File: config.mk
export PLATFORM = asap7
export DESIGN_NAME = inst_fetch
export DESIGN_NICKNAME = d
export VERILOG_FILES = /design/src/rtl/inst_fetch_pkg.sv /design/src/rtl/inst_fetch_out_stage.sv /design/src/rtl/inst_fetch.sv
export SDC_FILE = /design/constraint.sdc
export NUM_CORES = 1
export LEC_CHECK = 0
export BUFFER_PORTS_ARGS = -buffer_cell BUFx2_ASAP7_75t_R
export CORE_MARGIN = 2.5
export CORE_UTILIZATION = 25
export CORNER = TC
export DETAILED_ROUTE_END_ITERATION = 8
export PLACE_DENSITY = 0.45
export SYNTH_ARGS = -nofsm -noshare
export SYNTH_HDL_FRONTEND = slang
export SYNTH_SLANG_ARGS = --single-unit
export TNS_END_PERCENT = 5
File: constraint.sdc
# times in ps, capacitances in fF
create_clock -name clk -period 490 [get_ports clk]
set_input_delay 24.5 -clock clk [delete_from_list [all_inputs] [get_ports clk]]
set_output_delay 24.5 -clock clk [all_outputs]
set_load 1 [all_outputs]
File: src/rtl/inst_fetch_pkg.sv
// Shared types and constants for the instruction fetch unit.
package inst_fetch_pkg;

    typedef enum logic [1:0] {
        S_BOOT = 2'd0,
        S_RUN  = 2'd1,
        S_HALT = 2'd2
    } fetch_state_t;

    localparam int unsigned PC_STEP = 4;

    // ebreak
    localparam logic [31:0] DEFAULT_HALT_INSTR = 32'h0010_0073;

endpackage

File: src/rtl/inst_fetch_out_stage.sv
// Output register holding the fetched instruction and its PC toward decode.
// Latency: one cycle from load to out_valid.
// Backpressure: contents frozen while out_valid && !out_ready; flush has priority over load.
module inst_fetch_out_stage #(
    parameter int unsigned ADDR_W  = 8,
    parameter int unsigned INSTR_W = 32
) (
    input  logic               clk,
    input  logic               reset,
    input  logic               load,
    input  logic               flush,
    input  logic [INSTR_W-1:0] load_instr,
    input  logic [ADDR_W-1:0]  load_pc,
    input  logic               out_ready,
    output logic               out_valid,
    output logic [INSTR_W-1:0] out_instr,
    output logic [ADDR_W-1:0]  out_pc
);

    always_ff @(posedge clk) begin
        if (reset) begin
            out_valid <= 1'b0;
            out_instr <= '0;
            out_pc    <= '0;
        end else if (flush) begin
            out_valid <= 1'b0;
        end else if (load) begin
            out_valid <= 1'b1;
            out_instr <= load_instr;
            out_pc    <= load_pc;
        end else if (out_valid && out_ready) begin
            out_valid <= 1'b0;
        end
    end

endmodule

File: src/rtl/inst_fetch.sv
// Instruction fetch: PC + boot/run/halt FSM driving a combinational InstMem; INST_FETCH_PERF_CNT_EN adds counters.
// Latency: PC to out_valid one cycle, one instruction per cycle while out_ready is high.
// Backpressure: no fetch while the output stage holds an unaccepted instruction; PC holds.
module inst_fetch
    import inst_fetch_pkg::*;
#(
    parameter int unsigned        ADDR_W     = 8,
    parameter int unsigned        INSTR_W    = 32,
    parameter logic [ADDR_W-1:0]  RESET_PC   = '0,
    parameter logic [INSTR_W-1:0] HALT_INSTR = INSTR_W'(DEFAULT_HALT_INSTR)
) (
    input  logic               clk,
    input  logic               reset,
    output logic [ADDR_W-1:0]  imem_addr,
    input  logic [INSTR_W-1:0] imem_instr,
    input  logic               redirect_valid,
    input  logic [ADDR_W-1:0]  redirect_pc,
    output logic               out_valid,
    input  logic               out_ready,
    output logic [INSTR_W-1:0] out_instr,
    output logic [ADDR_W-1:0]  out_pc,
`ifdef INST_FETCH_PERF_CNT_EN
    output logic [31:0]        fetch_count,
    output logic [15:0]        flush_count,
`endif
    output logic               halted
);

    fetch_state_t      state;
    logic [ADDR_W-1:0] pc;
    logic              redirect;
    logic              load;

    // Redirects arriving during boot are dropped entirely, including the flush.
    assign redirect  = redirect_valid && (state != S_BOOT);
    assign load      = (state == S_RUN) && (!out_valid || out_ready) && !redirect_valid;
    assign imem_addr = pc;

    always_ff @(posedge clk) begin
        if (reset) begin
            state  <= S_BOOT;
            pc     <= RESET_PC;
            halted <= 1'b0;
        end else begin
            case (state)
                S_BOOT: state <= S_RUN;
                S_RUN: begin
                    if (redirect) begin
                        pc <= redirect_pc & ~ADDR_W'(3);
                    end else if (load) begin
                        pc <= pc + ADDR_W'(PC_STEP);
                        if (imem_instr == HALT_INSTR) begin
                            state  <= S_HALT;
                            halted <= 1'b1;
                        end
                    end
                end
                S_HALT: begin
                    if (redirect) begin
                        pc     <= redirect_pc & ~ADDR_W'(3);
                        state  <= S_RUN;
                        halted <= 1'b0;
                    end
                end
                default: begin
                    state  <= S_BOOT;
                    halted <= 1'b0;
                end
            endcase
        end
    end

    inst_fetch_out_stage #(
        .ADDR_W  (ADDR_W),
        .INSTR_W (INSTR_W)
    ) u_out_stage (
        .clk        (clk),
        .reset      (reset),
        .load       (load),
        .flush      (redirect),
        .load_instr (imem_instr),
        .load_pc    (pc),
        .out_ready  (out_ready),
        .out_valid  (out_valid),
        .out_instr  (out_instr),
        .out_pc     (out_pc)
    );

`ifdef INST_FETCH_PERF_CNT_EN
    always_ff @(posedge clk) begin
        if (reset) begin
            fetch_count <= '0;
            flush_count <= '0;
        end else begin
            if (load && (fetch_count != '1))
                fetch_count <= fetch_count + 32'd1;
            if (redirect && out_valid && (flush_count != '1))
                flush_count <= flush_count + 16'd1;
        end
    end
`endif

endmodule

# After elaboration in Yosys (flattened, before gate mapping)
# Index checks and enable logic that the tools add are counted.
# W data, S select, Z words.
# totals
regBits,52
input_bits,44
elab_cells,49
# classes
add_sub_neg,1
n_eq_ne,8
muxes,16
bitwise_logic,2
reduce_logical,16
# ops
operator,n
$eq A32 B21 Y1 const B,1
$mux W8,3
$pmux W8 S2,1
$add A8 B3 Y8 const B,1
$mux W2,4
$mux W1,6
$ne A2 B2 Y1 const B,3
$pmux W2 S3,1
$reduce_bool A2 Y1,3
$reduce_and A5 Y1,1
$logic_and A1 B1 Y1,4
$reduce_and A4 Y1,1
$ne A3 B3 Y1 const B,1
$pmux W1 S3,1
$reduce_and A3 Y1,1
$eq A2 B1 Y1 const B,1
$eq A2 B2 Y1 const B,1
$logic_not A1 Y1,2
$logic_not A2 Y1,1
$ne A2 B1 Y1 const B,1
$not A1 Y1,2
$reduce_and A2 Y1,1
$reduce_or A2 Y1,1
$logic_or A1 B1 Y1,1

# Logic depth before layout (Yosys ltp)
# Gate-level depths: netlist (run 1).
# logic_depth
ltp_word,7
mapped_depth,6
mapped_depth_nobuf,5

# Cells and area by module
# A second synthesis (run 1) with hierarchy kept.
# unflattened
cells_unflattened,275
area_unflattened_um2,35.021
# by_module_without_submodules
module,instances,cells_each,area_each_um2,seq_area_each_um2
inst_fetch_out_stage,1,185,24.932,11.956
inst_fetch,1,90,10.089,2.624

# Worst setup path before layout (run 1)
# No wires, ideal clock.
# synth_path
path_kind,flip-flop to flip-flop
startpoint,reg state[1]
endpoint,reg u_out_stage.out_instr[26]
setup_ps,20.1
arrival_ps,233.7
required_time_ps,469.9
path_slack_ps,236.1
stages_incl_launch_ff,7
n_path_buf,2
synth_period_minus_slack_ps,253.9
path_cell_list,DFFHQNx1 INVx2 OR4x1 BUFx6f BUFx4f NAND2x1 OA211x2
# synth_between
elab_chain_cells,4
word_cells_on_any_way,7
# synth_lines
element,line_no,text
"start, declared",inst_fetch.sv:29,fetch_state_t state;
"start signal, assigned",inst_fetch.sv:41,state <= S_BOOT;
"start signal, assigned",inst_fetch.sv:46,S_BOOT: state <= S_RUN;
"start signal, assigned",inst_fetch.sv:53,state <= S_HALT;
$eq A2 B1 Y1 or $reduce_bool A2 Y1 (tied branches),"inst_fetch.sv:36, inst_fetch.sv:35",
$logic_and A1 B1 Y1 (on tied branches),"inst_fetch.sv:36, inst_fetch.sv:35",
$logic_and A1 B1 Y1 or $not A1 Y1 (tied branches),--,
$reduce_and A2 Y1 (no source line) (*),--,
"end signal, assigned",inst_fetch_out_stage.sv:29,out_instr <= load_instr;
"end, declared",inst_fetch_out_stage.sv:16,"output logic [INSTR_W-1:0] out_instr,"
# Every way passes the cells marked *; elsewhere a longest branch is shown, timed or not.
# A chain may end at the register's enable or synchronous reset.

# Worst setup path in the final report (run 1)
# layout_path
startpoint,reg state[1]
endpoint,reg state[1]
# layout_between
elab_chain_cells,5
word_cells_on_any_way,13
# layout_lines
element,line_no,text
$eq A2 B1 Y1,"inst_fetch.sv:36, inst_fetch.sv:45",
$logic_and A1 B1 Y1 (2 in series),inst_fetch.sv:36,assign load = (state == S_RUN) && (!out_valid || out_ready) && !redirect_valid;
$ne A2 B2 Y1 (no source line),--,
$reduce_and A4 Y1 (no source line),--,
# Several ways; a longest one is shown, not always the timed one.

==> results of run 1 <==
==> cell usage in the layout, fill, tap and decap left out, types with 2 or more instances in the layout <==
cell type  instances
AND2x2             5
AND4x1             4
AO21x1             6
AOI211x1           3
AOI21x1            3
AOI221x1           2
BUFx2            119
BUFx4              5
DFFHQNx1          48
INVx1             54
NAND2x1           42
NOR2x1             5
OA211x2           40
OA21x2             9
OR3x1              3
OR4x1              7
TIELOx1            4
==> repair_timing <==
| action | CTS | global route |
|---|---|---|
| endpoints found under the hold margin | 33 | 0 |
| setup buffers | 0 | 0 |
| resized for setup | 0 | 0 |
| hold buffers | 31 | 0 |
==> layout make-up <==
| class | instances | area (sq um) |
|---|---|---|
| fillers | 633 | 86.7 |
| repair buffers | 119 | 8.75 |
| flip-flops and latches | 48 | 14.0 |
| well taps | 84 | 2.45 |
| multi-input cells | 141 | 15.0 |
| inverters | 56 | 2.49 |
| clock buffers | 7 | 0.787 |
| tie cells | 4 | 0.175 |
==> sequential cells by signal (all words and copies together), names as in the netlist <==
name,count
imem_addr,6
u_out_stage.out_valid,1
halted,1
u_out_stage.out_instr,32
state,2
u_out_stage.out_pc,6
==> routing by layer <==
metal / wire length, um / part of all wire [%] / vias to the layer above / GRT usage (%)
M1: - / - / 1086 / -
M2: 367 / 41 / 1370 / 8.17
M3: 359 / 40 / 156 / 6.32
M4: 99 / 11 / 58 / 2.74
M5: 68 / 7.6 / 2 / 2.08
M6: 0 / 0 / 0 / 0
M7: 0 / 0 / - / 0
==> how the worst max path moves through the flow <==
stage | slack [ps] | startpoint | endpoint
floorplan | 236 | state[1] | u_out_stage.out_instr[26]
global placement | 170 | state[1] | state[1]
detailed placement | 168 | state[1] | state[1]
CTS | 172 | state[1] | state[1]
global route | 171 | state[1] | state[1]
finish | 186 | state[1] | state[1]
==> logic make-up (layout without fill, tap and decap cells) <==
logic type | Yosys count | count (layout)
AO/OA/AOI/OAI | 67 | 67
buffers and inverters | 75 | 182
flip-flops | 48 | 48
other | 1 | 4
AND/OR/NAND/NOR | 74 | 74
==> per-stage QoR <==
| stage | total power, mW | std cells | area, sq um | hold slack (ps) | worst slack (ps) |
|---|---|---|---|---|---|
| detailed placement | 0.182 | 421 | 40.6 | 54.2 | 168 |
| floorplan | 0.166 | 268 | 33.5 | 35.4 | 236 |
| global route | 0.256 | 459 | 43.7 | 1.66 | 171 |
| global placement | 0.182 | 421 | 40.6 | 54.4 | 170 |
| CTS | 0.250 | 459 | 43.7 | 3.25 | 172 |
| finish | 0.247 | 459 | 43.7 | 4.03 | 186 |
==> worst min-delay path: stages <==
cell	delay, ps
BUFx2	22
NAND2x1	14
AOI211x1	16
==> power groups by stage <==
stage               Clock [mW]  Combinational [mW]  Sequential (mW)
floorplan                    0              0.0317            0.134
global placement             0              0.0470            0.135
detailed placement           0              0.0468            0.135
CTS                     0.0684              0.0512            0.130
global route            0.0722              0.0538            0.130
finish                  0.0663              0.0504            0.130
==> flow_metrics.py, run 1 <==
metrics = {
    "outcome": {
        "status": "finished, final reports clean",
    },
    "clocking": {
        "clk_latency_ps": 59,
        "cts_tree": "built",
        "clkSinkCount": 48,
        "root_buffer": "BUFx4",
        "h-tree-depth": 2,
        "cts_buffers": 5,
        "clock_path_buffers": 2,
        "cts.clk_slew.worst_paths_ps": 25,
    },
    "sta": {
        "tightest_slew_ps": 262,
        "rsz0062_at_grt": "false",
        "setup_viol": 0,
        "setup_tns_ps": 0,
        "skew_ps": 2.76,
        "hold_viol_final": 0,
        "fmax_ghz": 3.29,
        "layout_min_cycle_time_ps": 304,
        "period_share_pct": 62.1,
        "relSlewSlack_pct": 18.1,
        "slew_violations": 0,
    },
    "synthesis": {
        "synth_xor_area_share_pct": 0,
        "synth_seq_cells": 48,
        "post-synth-top-count-cell": "INVx1",
        "seq_area_frac_synth_pct": 41.9,
        "synth_area_leaders": "DFFHQNx1 42%, OA211x2 14%, NAND2x1 11%",
        "synth_area_per_cell_sq_um": 0.126,
        "synth_area_sq_um": 33.4,
        "yosys_warnings": 1,
        "yosys.area_share.adder_pct": 0,
        "yosysTopAreaCell": "DFFHQNx1",
        "synth.distinct_cells": 33,
        "postSynthCellCount": 265,
        "synthArstFlopShare_pct": 0,
        "synth_compound_area_share_pct": 24.0,
        "synth_ff_type": "DFFHQNx1",
        "synth_comb_area_leader": "compound AO/OA/AOI/OAI gates",
        "synth_commonest_cells": "54 x INVx1, 48 x DFFHQNx1, 42 x NAND2x1, 40 x OA211x2, 12 x BUFx2",
        "yosysTopAreaCellShare_pct": 41.9,
        "synth_simple_gate_area_share_pct": 21.1,
    },
    "flow_run": {
        "maxCapViolations": 0,
    },
    "critical_path": {
        "reg2reg_to": "state[1]",
        "crit_fanout": 65,
        "ff2ff_setup_slack_ps": 186,
        "critPathTopFamily": "simple AND/OR/NAND/NOR gates",
        "cp.arrival_ps": 353,
        "crit_cells": 6,
        "startpoint_type": "register",
        "crit_path_end_kind": "register",
        "crit_buf_inv": 2,
        "required_ps": 539,
        "path_cells": "INVx2, OR4x1, BUFx6f, NOR2x1, AND4x1, OA211x2",
        "rr_worst_depth": 6,
        "slowest_delay_ps": 84,
        "slowest_stage": "DFFHQNx1",
        "rr_startpoint": "state[1]",
        "crit_type": "register to register",
    },
    "routing": {
        "wl_per_cell_um": 1.95,
        "wirelength_um": 895,
        "detail-route-antenna-nets": 0,
        "vias_per_cell": 5.82,
        "dr.pass1.iters": 2,
        "drt_iter0_markers": 64,
        "route.detailed.drc": 0,
        "vias": 2672,
    },
    "power_and_ir_drop": {
        "power_switching_share_pct": 26.6,
        "p_switching_mw": 0.0656,
        "leakage_nw": 36.3,
        "p_seq_share_pct": 52.7,
        "internal-power_mw": 0.181,
        "p_comb_share_pct": 20.4,
        "peakVddDrop_v": 0.00143,
        "power_density_nw_per_um2": 5640,
        "p_clk_share_pct": 26.9,
    },
    "floorplan": {
        "coreArea_sq_um": 130,
        "die_h_um": 16.6,
        "dieWidth_um": 16.6,
        "io_pins": 94,
        "die-area_sq_um": 274,
        "num_rows": 42,
        "start_util_pct": 25.6,
    },
    "global_route": {
        "grt_usage_pct": 3.89,
        "grt_pass1_wl_mm": 1.33,
        "grt_pass1_vias": 2391,
        "grt_max_degree": 66,
        "gr-total-overflow": 0,
    },
    "worst_hold_path": {
        "worstHoldEndpoint": "state[0]",
        "hold_class": "input pin to register",
        "whs_path_depth": 3,
        "hp-start": "redirect_valid",
    },
    "layout": {
        "utilization_pct": 33.5,
        "area_growth_pct": 30.9,
        "drive_gt1_share_pct": 49.9,
        "num_antenna_cells": 0,
        "layout.nets": 419,
    },
    "placed_design": {
        "port_buffers": 87,
        "place.gp.congestion": 0.508,
        "place_hpwl_um": 686,
    },
}
Note: power is estimated with default switching activity, not from simulation.
==> run 2, diff against run 1 <==
ABC_AREA = 1   (was unset)
clock period = 280 ps   (was 490 ps; I/O delays follow)
==> run 2 against run 1 <==
Routed wire length up 16%; count of clock-buffer cells in the layout is the same; clock power rose by 78%; combinational power rose to 2.7 times the previous value; global-route usage increased by 0.37 points; sequential share of layout area fell by 4.7 points; final area is 17% higher; flip-flop and latch count did not move; critical endpoint is now u_out_stage.out_instr[3].
==> flow_metrics.py, run 2 <==
metrics = {
    "sta": {
        "hold_viol_final": 0,
        "rsz0062_at_grt": "false",
        "slew_violations": 0,
        "period_share_pct": 95.9,
        "setup_tns_ps": 0,
        "relSlewSlack_pct": 73.4,
        "skew_ps": 3.64,
        "tightest_slew_ps": 85.2,
        "fmax_ghz": 3.72,
        "layout_min_cycle_time_ps": 269,
        "worst_slack_ps": 11.4,
        "setup_viol": 0,
    },
    "critical_path": {
        "crit_path_end_kind": "register",
        "crit_buf_inv": 3,
        "crit_fanout": 38,
        "slowest_stage": "DFFHQNx1",
        "cp.arrival_ps": 317,
        "crit_cells": 6,
        "slowest_delay_ps": 79,
        "ff2ff_setup_slack_ps": 11,
        "critPathLaunch": "state[0]",
        "rr_worst_depth": 6,
        "crit_type": "register to register",
        "required_ps": 328,
        "worstSetupEndpoint": "u_out_stage.out_instr[3]",
        "reg2reg_to": "u_out_stage.out_instr[3]",
        "path_cells": "INVx2, NAND2x2, NOR3x2, INVx1, BUFx6f, OA21x2",
        "startpoint_type": "register",
        "critPathTopFamily": "flip-flops",
        "rr_startpoint": "state[0]",
    },
    "synthesis": {
        "post-synth-top-count-cell": "OA21x2",
        "postSynthCellCount": 314,
        "synth_ff_type": "DFFHQNx1",
        "synth_seq_cells": 48,
        "synth_commonest_cells": "78 x OA21x2, 61 x INVx1, 48 x DFFHQNx1, 30 x NOR2x1, 23 x NAND2x1",
        "synth_area_per_cell_sq_um": 0.118,
        "yosysTopAreaCellShare_pct": 37.8,
        "yosysTopAreaCell": "DFFHQNx1",
        "synthArstFlopShare_pct": 0,
        "synth_area_leaders": "DFFHQNx1 38%, OA21x2 22%, INVx1 7.2%",
        "seq_area_frac_synth_pct": 37.8,
        "synth_area_sq_um": 37.0,
        "yosys_warnings": 1,
        "synth.distinct_cells": 26,
    },
    "routing": {
        "route.detailed.drc": 0,
        "wirelength_mm": 1.04,
        "vias_per_cell": 5.48,
        "vias": 3081,
        "drt_iter0_markers": 42,
        "wl_per_cell_um": 1.85,
        "dr.pass1.iters": 4,
        "detail-route-antenna-nets": 0,
    },
    "clocking": {
        "clock_path_buffers": 2,
        "cts_buffers": 5,
        "cts.clk_slew.worst_paths_ps": 28,
        "clk_latency_ps": 59,
        "h-tree-depth": 2,
        "cts_tree": "built",
        "clkSinkCount": 48,
        "root_buffer": "BUFx4",
        "post-cts-setup-buffer-count": 0,
    },
    "placed_design": {
        "place.gp.congestion": 0.517,
        "post-place-ws_ps": 16.6,
        "port_buffers": 87,
        "place_hpwl_um": 779,
    },
    "floorplan": {
        "start_util_pct": 25.8,
        "dieWidth_um": 17.2,
        "num_rows": 44,
        "coreArea_sq_um": 144,
        "io_pins": 94,
        "die-area_sq_um": 295,
        "die_h_um": 17.2,
    },
    "power_and_ir_drop": {
        "power_mw": 0.483,
        "peakVddDrop_v": 0.00233,
        "power_density_nw_per_um2": 9410,
        "leakage_nw": 45.7,
    },
    "flow_run": {
        "maxCapViolations": 0,
    },
    "global_route": {
        "grt_max_degree": 39,
        "gr-total-overflow": 0,
        "grt_usage_pct": 4.26,
        "grt_pass1_vias": 3054,
        "grt_pass1_wl_mm": 1.59,
    },
    "layout": {
        "largest_register_ffs": 32,
        "final_common_cell": "BUFx2",
        "largest-register": "u_out_stage.out_instr",
        "most-common-layout-cells": "165 x BUFx2, 78 x OA21x2, 61 x INVx1",
        "utilization_pct": 35.7,
        "area_growth_pct": 38.6,
        "drive_gt1_share_pct": 57.4,
        "num_antenna_cells": 0,
        "layout.nets": 518,
    },
    "worst_hold_path": {
        "hold_class": "input pin to register",
        "whs_path_depth": 5,
    },
    "outcome": {
        "status": "finished, final reports clean",
    },
}
[run 2: cell types whose count changed after synthesis, sizes merged, moves of 7 or more]
cell / before / now
INV: 56 / 65
NAND2: 43 / 24
NOR2: 5 / 31
OA21: 9 / 78
OA211: 40 / 1
OR4: 7 / 0
[run 2: layer usage]
layer	vias up	share of wire (%)	wire length (um)	GRT usage [%]
M1	1289	-	-	-
M5	0	6.1	64	1.73
M2	1593	41	428	8.80
M4	60	9.7	101	2.57
M3	139	43	447	7.78
M6	0	0	0	0
M7	-	0	0	0
[run 2: what timing repair did]
| item | 4_1_cts | 5_1_grt |
|---|---|---|
| endpoints found under the setup margin | 0 | 13 |
| gates resized for setup | 0 | 1 |
| hold buffers | 77 | 0 |
| hold endpoints to repair | 42 | 0 |
[run 2: report_power, final]
| group | internal (mW) | switching (mW) |
|---|---|---|
| combinational | 0.0722 | 0.0634 |
| sequential | 0.222 | 0.00662 |
| clock | 0.0511 | 0.0672 |
| total | 0.346 | 0.137 |
[run 2: worst min-delay path by stage]
stage / slack [ps] / end / start
final: 4 / imem_addr[4] / redirect_pc[4]
after detailed placement: 42 / imem_addr[2] / redirect_pc[2]
after global placement: 42 / imem_addr[2] / redirect_pc[2]
after CTS: 1 / imem_addr[4] / redirect_pc[4]
after floorplan: 23 / imem_addr[2] / redirect_pc[2]
after global routing: 2 / imem_addr[4] / redirect_pc[4]
[run 2: final cells by class]
cell class	instances	area (sq um)
fillers	778	92.4
multi-input cells	180	18.2
flip-flops and latches	48	14.0
repair buffers	170	12.6
inverters	65	2.97
well taps	88	2.57
clock buffers	7	0.787
tie cells	4	0.175
[run 2: per-stage QoR]
stage          instance area [sq um]  hold slack [ps]  instances
2_1_floorplan                   37.1             22.6        317
3_3_place_gp                    44.9             42.0        478
3_5_place_dp                    44.9             42.4        478
4_1_cts                         51.3             1.14        562
5_1_grt                         51.3             1.54        562
6_report                        51.3             4.03        562
[run 2: logic make-up after synthesis]
family	Yosys count	synth area share, %
xor gates and xnor gates	3	1.30
and+or+nand+nor	74	19.2
DFF	48	37.8
buffers and inverters	85	12.9
AOI/OAI and AO/OA	103	28.7
other	1	0.118
[run 2: tightest hold or removal path: cells and delay by family]
| kind | cells | cell delay [ps] |
|---|---|---|
| compound gates | 2 | 25 |
| buf+inv | 2 | 32 |
| simple gates | 1 | 10 |
==> run 3, diff against run 2 <==
GPL_TIMING_DRIVEN = 0   (was unset)
==> run 3 against run 2 <==
Clock skew down 0.060 ps; routed wire length up 0.38%; critical path depth up 1; power down 0.69%; critical path type unchanged; highest routed layer unchanged.
==> flow_metrics.py, run 3 (synthesis results as in run 2) <==
metrics = {
    "routing": {
        "vias": 3071,
        "detail-route-antenna-nets": 0,
        "wl_per_cell_um": 1.82,
        "route.m3.wl_um": 460,
        "dr.pass1.iters": 4,
        "dr_wl_m4_um": 92,
        "vias_per_cell": 5.35,
        "drt_iter0_markers": 52,
        "wirelength_mm": 1.05,
        "route.detailed.drc": 0,
        "wl_m2_um": 429,
    },
    "critical_path": {
        "critPathLaunch": "state[0]",
        "reg2reg_to": "u_out_stage.out_instr[25]",
        "critPathTopFamily": "buffers and inverters",
        "rr_startpoint": "state[0]",
        "cp.arrival_ps": 307,
        "crit_buf_inv": 4,
        "slowest_delay_ps": 78,
        "crit_type": "register to register",
        "worstSetupEndpoint": "u_out_stage.out_instr[25]",
        "crit_top_cell": "BUFx3",
        "slowest_stage": "DFFHQNx1",
        "path_cells": "INVx2, NAND2x2, NOR3x2, INVx1, BUFx3, BUFx3, OA21x2",
        "ff2ff_setup_slack_ps": 22,
        "crit_path_end_kind": "register",
        "crit_fanout": 10,
        "required_ps": 329,
        "startpoint_type": "register",
        "crit_cells": 7,
        "rr_worst_depth": 7,
    },
    "power_and_ir_drop": {
        "peakVddDrop_v": 0.00250,
        "power_density_nw_per_um2": 9180,
        "leakage_nw": 47.1,
    },
    "clocking": {
        "cts.clk_slew.worst_paths_ps": 27,
        "cts_hold_buf": 75,
        "cts_tree": "built",
        "h-tree-depth": 2,
        "root_buffer": "BUFx4",
        "cts_resized": 0,
        "clock_path_buffers": 2,
        "post-cts-setup-buffer-count": 0,
        "clk_latency_ps": 59,
        "clkSinkCount": 48,
        "cts_buffers": 5,
    },
    "sta": {
        "skew_ps": 3.58,
        "layout_min_cycle_time_ps": 258,
        "relSlewSlack_pct": 81.2,
        "period_share_pct": 92.3,
        "tightest_slew_ps": 60.3,
        "setup_tns_ps": 0,
        "hold_viol_final": 0,
        "whs_ps": 3.29,
        "setup_viol": 0,
        "fmax_ghz": 3.87,
        "slew_violations": 0,
        "rsz0062_at_grt": "false",
    },
    "layout": {
        "largest_register_ffs": 32,
        "final_common_cell": "BUFx2",
        "most-common-layout-cells": "175 x BUFx2, 78 x OA21x2, 61 x INVx1",
        "area_growth_pct": 41.1,
        "layout.nets": 529,
        "num_antenna_cells": 0,
        "drive_gt1_share_pct": 58.2,
        "largest-register": "u_out_stage.out_instr",
        "design_area_sq_um": 52.2,
    },
    "global_route": {
        "grt_usage_pct": 4.35,
        "grt_max_degree": 14,
        "grt_pass1_vias": 3061,
        "grt_pass1_wl_mm": 1.63,
        "gr-total-overflow": 0,
    },
    "floorplan": {
        "dieWidth_um": 17.2,
        "die-area_sq_um": 295,
        "coreArea_sq_um": 144,
        "die_h_um": 17.2,
        "num_rows": 44,
        "io_pins": 94,
        "start_util_pct": 25.8,
    },
    "outcome": {
        "status": "finished, final reports clean",
    },
    "placed_design": {
        "place_hpwl_um": 811,
        "postPlaceCellArea_sq_um": 46.0,
        "place.gp.congestion": 0.523,
        "port_buffers": 86,
    },
    "flow_run": {
        "maxCapViolations": 0,
    },
    "worst_hold_path": {
        "hold_class": "input pin to register",
    },
}
[run 3: changes by cell type in the layout (fill, tap and decap cells not counted), sizes merged]
cell | before | now
BUF | 177 | 189
[run 3: routing by layer]
| layer | GRT usage (%) | up-vias | share of wire (%) |
|---|---|---|---|
| M1 | - | 1312 | - |
| M2 | 9.12 | 1574 | 41 |
| M3 | 7.97 | 126 | 44 |
| M4 | 2.44 | 59 | 8.8 |
| M5 | 1.78 | 0 | 6.1 |
| M6 | 0 | 0 | 0 |
| M7 | 0 | - | 0 |
[run 3: final cells by class]
| cell class | count | area, sq um |
|---|---|---|
| Inverter | 65 | 2.97 |
| Tie cell | 4 | 0.175 |
| Timing Repair Buffer | 161 | 11.7 |
| Fill cell | 802 | 91.5 |
| Multi-Input combinational cell | 180 | 18.2 |
| Clock buffer | 8 | 0.773 |
| Tap cell | 88 | 2.57 |
| Buffer | 20 | 1.81 |
| Sequential cell | 48 | 14.0 |
[run 3: worst min-delay path by stage]
stage / start / to / slack, ps / cells after the start
6_report: redirect_pc[4] / imem_addr[4] / 3 / 5
5_1_grt: redirect_pc[4] / imem_addr[4] / 4 / 5
2_1_floorplan: redirect_pc[2] / imem_addr[2] / 23 / 2
3_3_place_gp: reset / imem_addr[6] / 30 / 2
4_1_cts: redirect_pc[4] / imem_addr[4] / 1 / 5
3_5_place_dp: reset / imem_addr[6] / 31 / 2
[run 3: stage by stage]
step	power [mW]	std cells	setup WS (ps)	utilization, %
6_report	0.479	574	21.6	36.3
5_1_grt	0.501	574	5.36	36.3
3_3_place_gp	0.361	491	20.7	32.0
3_5_place_dp	0.361	491	19.0	32.0
4_1_cts	0.488	574	18.2	36.3
2_1_floorplan	0.321	317	47.0	-
[run 3: power breakdown]
part	switching (mW)	total (mW)	leakage (nW)	internal (mW)
Sequential	0.00665	0.229	10.8	0.222
Combinational	0.0640	0.139	35.5	0.0747
Clock	0.0657	0.112	0.870	0.0460
Total	0.136	0.479	47.1	0.343
[run 3: tightest hold or removal path, stage by stage]
cell and delay, ps:
BUFx2 15, BUFx2 17, NOR2x1 10, AO21x1 15
AOI21x1 9
